--- src/rtl/general_register_pkg.sv ---
// Shared op-code definitions for the general register file and its op unit.
package general_register_pkg;

    localparam int unsigned OP_W = 3;

    localparam logic [OP_W-1:0] OP_LOAD = 3'b000;
    localparam logic [OP_W-1:0] OP_INC  = 3'b001;
    localparam logic [OP_W-1:0] OP_DEC  = 3'b010;
    localparam logic [OP_W-1:0] OP_SHL  = 3'b011;
    localparam logic [OP_W-1:0] OP_SHR  = 3'b100;
    localparam logic [OP_W-1:0] OP_CLR  = 3'b101;

endpackage

--- src/rtl/general_register_file_if.sv ---
// Decode-side write/op port and ALU-side read ports of the general register file.
interface general_register_file_if
    import general_register_pkg::*;
#(
    parameter int unsigned WIDTH  = 4,
    parameter int unsigned ADDR_W = 3
);
    logic              writeEnable;
    logic [ADDR_W-1:0] writeAddr;
    logic [OP_W-1:0]   op;
    logic [WIDTH-1:0]  valueIn;
    logic [ADDR_W-1:0] readAddrA;
    logic [ADDR_W-1:0] readAddrB;
    logic [WIDTH-1:0]  valueOutA;
    logic [WIDTH-1:0]  valueOutB;
    logic              zeroFlag;
    logic              carryFlag;

    modport master (
        output writeEnable, writeAddr, op, valueIn, readAddrA, readAddrB,
        input  valueOutA, valueOutB, zeroFlag, carryFlag
    );

    modport slave (
        input  writeEnable, writeAddr, op, valueIn, readAddrA, readAddrB,
        output valueOutA, valueOutB, zeroFlag, carryFlag
    );
endinterface

--- src/rtl/general_register_op_unit.sv ---
// Combinational read-modify-write operation: result, carry/borrow/shift-out bit, op validity.
module general_register_op_unit
    import general_register_pkg::*;
#(
    parameter int unsigned WIDTH = 4
) (
    input  logic [WIDTH-1:0] old,
    input  logic [WIDTH-1:0] valueIn,
    input  logic [OP_W-1:0]  op,
    output logic [WIDTH-1:0] res,
    output logic             c,
    output logic             opValid
);
    always_comb begin
        res     = old;
        c       = 1'b0;
        opValid = 1'b1;
        case (op)
            OP_LOAD: res = valueIn;
            OP_INC: begin
                res = old + WIDTH'(1);
                c   = &old;
            end
            OP_DEC: begin
                res = old - WIDTH'(1);
                c   = ~|old;
            end
            OP_SHL: begin
                res = {old[WIDTH-2:0], 1'b0};
                c   = old[WIDTH-1];
            end
            OP_SHR: begin
                res = {1'b0, old[WIDTH-1:1]};
                c   = old[0];
            end
            OP_CLR:  res = '0;
            default: opValid = 1'b0;
        endcase
    end
endmodule

--- src/rtl/general_register_file.sv ---
// Parametrised register file: one read-modify-write port, two combinational read ports,
// registered zero/carry flags, optional write-to-read bypass.
module general_register_file
    import general_register_pkg::*;
#(
    parameter int unsigned WIDTH     = 4,
    parameter int unsigned NUM_REGS  = 8,
    parameter int unsigned ADDR_W    = $clog2(NUM_REGS),
    parameter bit          ZERO_REG0 = 1'b0,
    parameter bit          BYPASS    = 1'b1
) (
    input  logic                    clock,
    input  logic                    reset,
    general_register_file_if.slave  bus
);
    logic [WIDTH-1:0] regs [NUM_REGS];
    logic             zeroQ, carryQ;

    logic             waInRange, raInRange, rbInRange;
    logic [WIDTH-1:0] oldValue, res, storedA, storedB;
    logic             c, opValid, commit;

    // Range checks only exist when the address space has holes above NUM_REGS.
    if (NUM_REGS == (1 << ADDR_W)) begin : g_full
        assign waInRange = 1'b1;
        assign raInRange = 1'b1;
        assign rbInRange = 1'b1;
    end else begin : g_part
        assign waInRange = (32'(bus.writeAddr) < NUM_REGS);
        assign raInRange = (32'(bus.readAddrA) < NUM_REGS);
        assign rbInRange = (32'(bus.readAddrB) < NUM_REGS);
    end

    always_comb begin
        oldValue = '0;
        storedA  = '0;
        storedB  = '0;
        if (waInRange && !(ZERO_REG0 && bus.writeAddr == '0)) oldValue = regs[bus.writeAddr];
        if (raInRange && !(ZERO_REG0 && bus.readAddrA == '0)) storedA = regs[bus.readAddrA];
        if (rbInRange && !(ZERO_REG0 && bus.readAddrB == '0)) storedB = regs[bus.readAddrB];
    end

    general_register_op_unit #(.WIDTH(WIDTH)) u_op (
        .old     (oldValue),
        .valueIn (bus.valueIn),
        .op      (bus.op),
        .res     (res),
        .c       (c),
        .opValid (opValid)
    );

    assign commit = bus.writeEnable && !reset && opValid && waInRange
                    && !(ZERO_REG0 && bus.writeAddr == '0);

    always_ff @(posedge clock) begin
        if (reset) begin
            for (int unsigned i = 0; i < NUM_REGS; i++) regs[i] <= '0;
            zeroQ  <= 1'b0;
            carryQ <= 1'b0;
        end else if (commit) begin
            regs[bus.writeAddr] <= res;
            zeroQ               <= (res == '0);
            carryQ              <= c;
        end
    end

    always_comb begin
        bus.valueOutA = storedA;
        bus.valueOutB = storedB;
        if (BYPASS && commit && bus.readAddrA == bus.writeAddr) bus.valueOutA = res;
        if (BYPASS && commit && bus.readAddrB == bus.writeAddr) bus.valueOutB = res;
    end

    assign bus.zeroFlag  = zeroQ;
    assign bus.carryFlag = carryQ;
endmodule

--- src/flat_wrapper.sv ---
// flat-port wrapper written by rule: the top's interface ports become plain ports
module general_register_file_flat import general_register_pkg::*;
#(
    parameter int unsigned WIDTH     = 4,
    parameter int unsigned NUM_REGS  = 8,
    parameter int unsigned ADDR_W    = $clog2(NUM_REGS),
    parameter bit          ZERO_REG0 = 1'b0,
    parameter bit          BYPASS    = 1'b1
)
  (clock, reset, bus_writeEnable, bus_writeAddr, bus_op, bus_valueIn, bus_readAddrA, bus_readAddrB, bus_valueOutA, bus_valueOutB, bus_zeroFlag, bus_carryFlag);
  general_register_file_if #(.WIDTH(WIDTH), .ADDR_W(ADDR_W)) bus_i ();
  input  logic clock;
  input  logic reset;
  input wire logic [$bits(bus_i.writeEnable)-1:0] bus_writeEnable;
  input wire logic [$bits(bus_i.writeAddr)-1:0] bus_writeAddr;
  input wire logic [$bits(bus_i.op)-1:0] bus_op;
  input wire logic [$bits(bus_i.valueIn)-1:0] bus_valueIn;
  input wire logic [$bits(bus_i.readAddrA)-1:0] bus_readAddrA;
  input wire logic [$bits(bus_i.readAddrB)-1:0] bus_readAddrB;
  output wire logic [$bits(bus_i.valueOutA)-1:0] bus_valueOutA;
  output wire logic [$bits(bus_i.valueOutB)-1:0] bus_valueOutB;
  output wire logic [$bits(bus_i.zeroFlag)-1:0] bus_zeroFlag;
  output wire logic [$bits(bus_i.carryFlag)-1:0] bus_carryFlag;
  assign bus_i.writeEnable = bus_writeEnable;
  assign bus_i.writeAddr = bus_writeAddr;
  assign bus_i.op = bus_op;
  assign bus_i.valueIn = bus_valueIn;
  assign bus_i.readAddrA = bus_readAddrA;
  assign bus_i.readAddrB = bus_readAddrB;
  assign bus_valueOutA = bus_i.valueOutA;
  assign bus_valueOutB = bus_i.valueOutB;
  assign bus_zeroFlag = bus_i.zeroFlag;
  assign bus_carryFlag = bus_i.carryFlag;
  general_register_file #(.WIDTH(WIDTH), .NUM_REGS(NUM_REGS), .ADDR_W(ADDR_W), .ZERO_REG0(ZERO_REG0), .BYPASS(BYPASS)) u_core (.clock(clock), .reset(reset), .bus(bus_i));
endmodule
--- config.mk ---
export PLATFORM = asap7
export DESIGN_NAME = general_register_file_flat
export DESIGN_NICKNAME = d
export VERILOG_FILES = /design/src/rtl/general_register_pkg.sv /design/src/rtl/general_register_file_if.sv /design/src/rtl/general_register_op_unit.sv /design/src/rtl/general_register_file.sv /design/src/flat_wrapper.sv
export SDC_FILE = /design/constraint.sdc
export NUM_CORES = 1
export LEC_CHECK = 0
export BUFFER_PORTS_ARGS = -buffer_cell BUFx2_ASAP7_75t_R
export CELL_PAD_IN_SITES_DETAIL_PLACEMENT = 1
export CELL_PAD_IN_SITES_GLOBAL_PLACEMENT = 1
export CORE_UTILIZATION = 42
export CORNER = BC
export DETAILED_ROUTE_END_ITERATION = 8
export HOLD_SLACK_MARGIN = 8.0
export PLACE_DENSITY_LB_ADDON = 0.1
export SLEW_MARGIN = 20
export SYNTH_ARGS = -nofsm -noshare
export SYNTH_HDL_FRONTEND = slang
export SYNTH_SLANG_ARGS = --single-unit
export TNS_END_PERCENT = 10
--- constraint.sdc ---
# times in ps, capacitances in fF
create_clock -name clock -period 290 [get_ports clock]
set_clock_uncertainty 10 [all_clocks]
set_input_delay 0 -clock clock [delete_from_list [all_inputs] [get_ports clock]]
set_output_delay 0 -clock clock [all_outputs]
set_load 1 [all_outputs]
==> results.toml <==
[status]
status = "complete, but fails checks"
violations = "setup timing"

[timing]
period_share = 1.12
worst_pin_slew_ps = 87.4
max_freq_ghz = 3.08
final_hold_viol_count = 0
fin_hold_ws_ps = 9.53
period_needed_ps = 325
rsz0062_at_grt = "true"
setup_violations = 14
max-slew-margin-rel = 0.727
final-max-slew-violation-count = 0
setup_ws_ps = -34.6

[critical_path]
cp-end-kind = "primary output"
path_cells = "AND2x2, AO21x1, OA222x2, NAND2x2, BUFx6f, AO21x1, BUFx3, AOI21x1, OR5x1, OA211x2, BUFx6f, OAI21x1, BUFx3"
arrival_ps = 315
cp_slowest_cell = "DFFHQNx1"
cpLargestDelayFamily = "compound AO/OA/AOI/OAI gates"
criticalPathCategory = "reg -> out"
crit_fanout = 6
crit_start = "u_core.regs[5][1]"
cp.required_ps = 280
slowest_delay_ps = 42
cp_num_buf_inv = 4
critPathLaunchType = "flop"
reg2reg_from = "u_core.regs[5][1]"

[synth]
syn_nets = 408
synth.distinct_cells = 41
synth_area_leaders = "DFFHQNx1 23%, OR3x1 11%, OA211x2 10%, OAI21x1 8.8%, NAND2x1 8.2%"
yosys.area.top_type = "DFFHQNx1"
avgSynthCellArea_sq_um = 0.112
syn-cell-area_sq_um = 43.5
synth-seq-cells = 34
syn_inst = 388
yosysWarnings = 1
ys_seq_area_frac = 0.228
synth_top_area_frac = 0.228

[route]
drc_errors = 0
routed-via-count = 3889
ant_nets = 0
wl_m2_um = 510
wl_per_cell_um = 2.34
vias_per_cell = 7.35
firstDrtPassIters = 4
wl_mm = 1.24
drt_iter0_drc = 80
wl_m3_um = 636
wl_m4_um = 72

[global_route]
grt_overflow = 0
grt_max_degree = 32
track_usage = 0.101
busiest_layer = "M2"
m3_usage = 0.216
grt_pass1_vias = 3600
grt_pass1_wl_mm = 1.90
use_m4 = 0.0176
use_m2 = 0.236

[die]
num_io_pins = 29
start_util = 0.429
die_area_sq_um = 148
rows = 37
dieWidth_um = 12.2
fp.dieH_um = 12.2
core-area_sq_um = 101

[place]
dpl_cell_area_sq_um = 48.5
dp_hpwl_um = 958
post-place-ws_ps = 4.05
portBuffers = 28
gp_congestion = 0.573

[clock_tree]
htreeDepth = 2
clockRootBuffer = "BUFx2"
cts_tree = "done"
numClockSinks = 34
clkLatencyLatePin_ps = 39
path_clk_slew_ps = 25
cts_buffer_depth = 2
cts_made_buffers = 5

[hold_path]
min_path_type = "in -> reg"
min_from = "reset"

[job]
maxCapViolations = 0

[finish]
mostFrequentLayoutCell = "OR3x1"
insertedDiodeCount = 0
stdcell_area_sq_um = 51.5
finalNetCount = 474
multi_input_area_sq_um = 29.3
nFillCells = 778
final_util = 0.507
drive_gt1_frac = 0.391
layout_common_cells = "53 x OR3x1, 42 x INVx1, 42 x BUFx2, 41 x NAND2x1, 41 x BUFx3"
area_growth_pct = 18.2
regArea_sq_um = 9.91

[pwr]
leakage_nw = 35.1
ir_drop_mv = 2.25
finalPower_mw = 0.493
power_density_nw_per_um2 = 9590
[tightest hold or removal path: stages]
cell      delay (ps)
BUFx2             10
BUFx2             36
AOI211x1          12
BUFx2             13
[state kept, by name, summed over array words and instances, names as in the netlist]
register,flops
u_core.regs,32
u_core.bus.carryFlag,1
u_core.bus.zeroFlag,1
[routing by layer]
metal  vias up  part of all wire
M3         175              0.51
M5           0             0.015
M6           0                 0
M1        1499                 -
M2        2195              0.41
M7           -                 0
M4          20             0.058
[synthesized netlist by cell type, drive strengths merged]
cell type / number
AND2: 13
AND3: 16
AND4: 4
AND5: 1
AO21: 28
AO211: 1
AO22: 1
AO221: 2
AO33: 1
AOI21: 4
AOI211: 1
AOI22: 1
AOI221: 1
BUF: 26
DFFHQN: 34
FA: 1
INV: 43
NAND2: 42
NAND3: 2
NOR2: 10
OA21: 7
OA211: 39
OA22: 1
OA222: 1
OAI21: 33
OAI22: 3
OR2: 7
OR3: 54
OR4: 3
OR5: 1
XOR2: 7
[timing repair]
item                                    in CTS  in global routing
hold buffers                                13                  0
hold endpoints to repair                    34                  0
endpoints found under the setup margin       6                  8
gates cloned                                 0                  0
setup buffers                                1                 11
gates resized for setup                      5                  6
pin swaps                                    9                 20
[cell type report]
| class | instances | share of cell area |
|---|---|---|
| multi-input cells | 285 | 0.570 |
| well taps | 74 | 0.0419 |
| repair buffers | 85 | 0.143 |
| flip-flops and latches | 34 | 0.193 |
| clock buffers | 8 | 0.0153 |
| inverters | 43 | 0.0368 |
[kinds of logic after synthesis]
| kind of cell | share of synthesized area |
|---|---|
| xor+xnor | 0.0258 |
| simple gates | 0.318 |
| buf+inv | 0.0991 |
| compound gates | 0.325 |
| flops | 0.228 |
| fa+ha+maj | 0.00469 |
[stage by stage]
stage / TNS [ps] / instances
final: -188 / 529
after global routing: -324 / 529
after CTS: -200 / 518
after detailed placement: 0 / 496
after global placement: 0 / 496
after floorplan: 0 / 388
[final timing paths]
kind                                to  slack (ps)  depth (start not counted)
hold reg to reg      u_core.regs[0][3]          35                          2
hold / removal    u_core.bus.carryFlag          10                          4
setup / recovery      bus_valueOutB[3]         -35                         13
setup reg to reg     u_core.regs[0][3]          -2                         13
[report_power, final]
part	leakage, nW	total (mW)	internal (mW)	switching, mW
clock	0.576	0.123	0.0591	0.0639
sequential	5.60	0.185	0.181	0.00324
combinational	28.9	0.186	0.0928	0.0930
(Power assumes the default switching activity.)
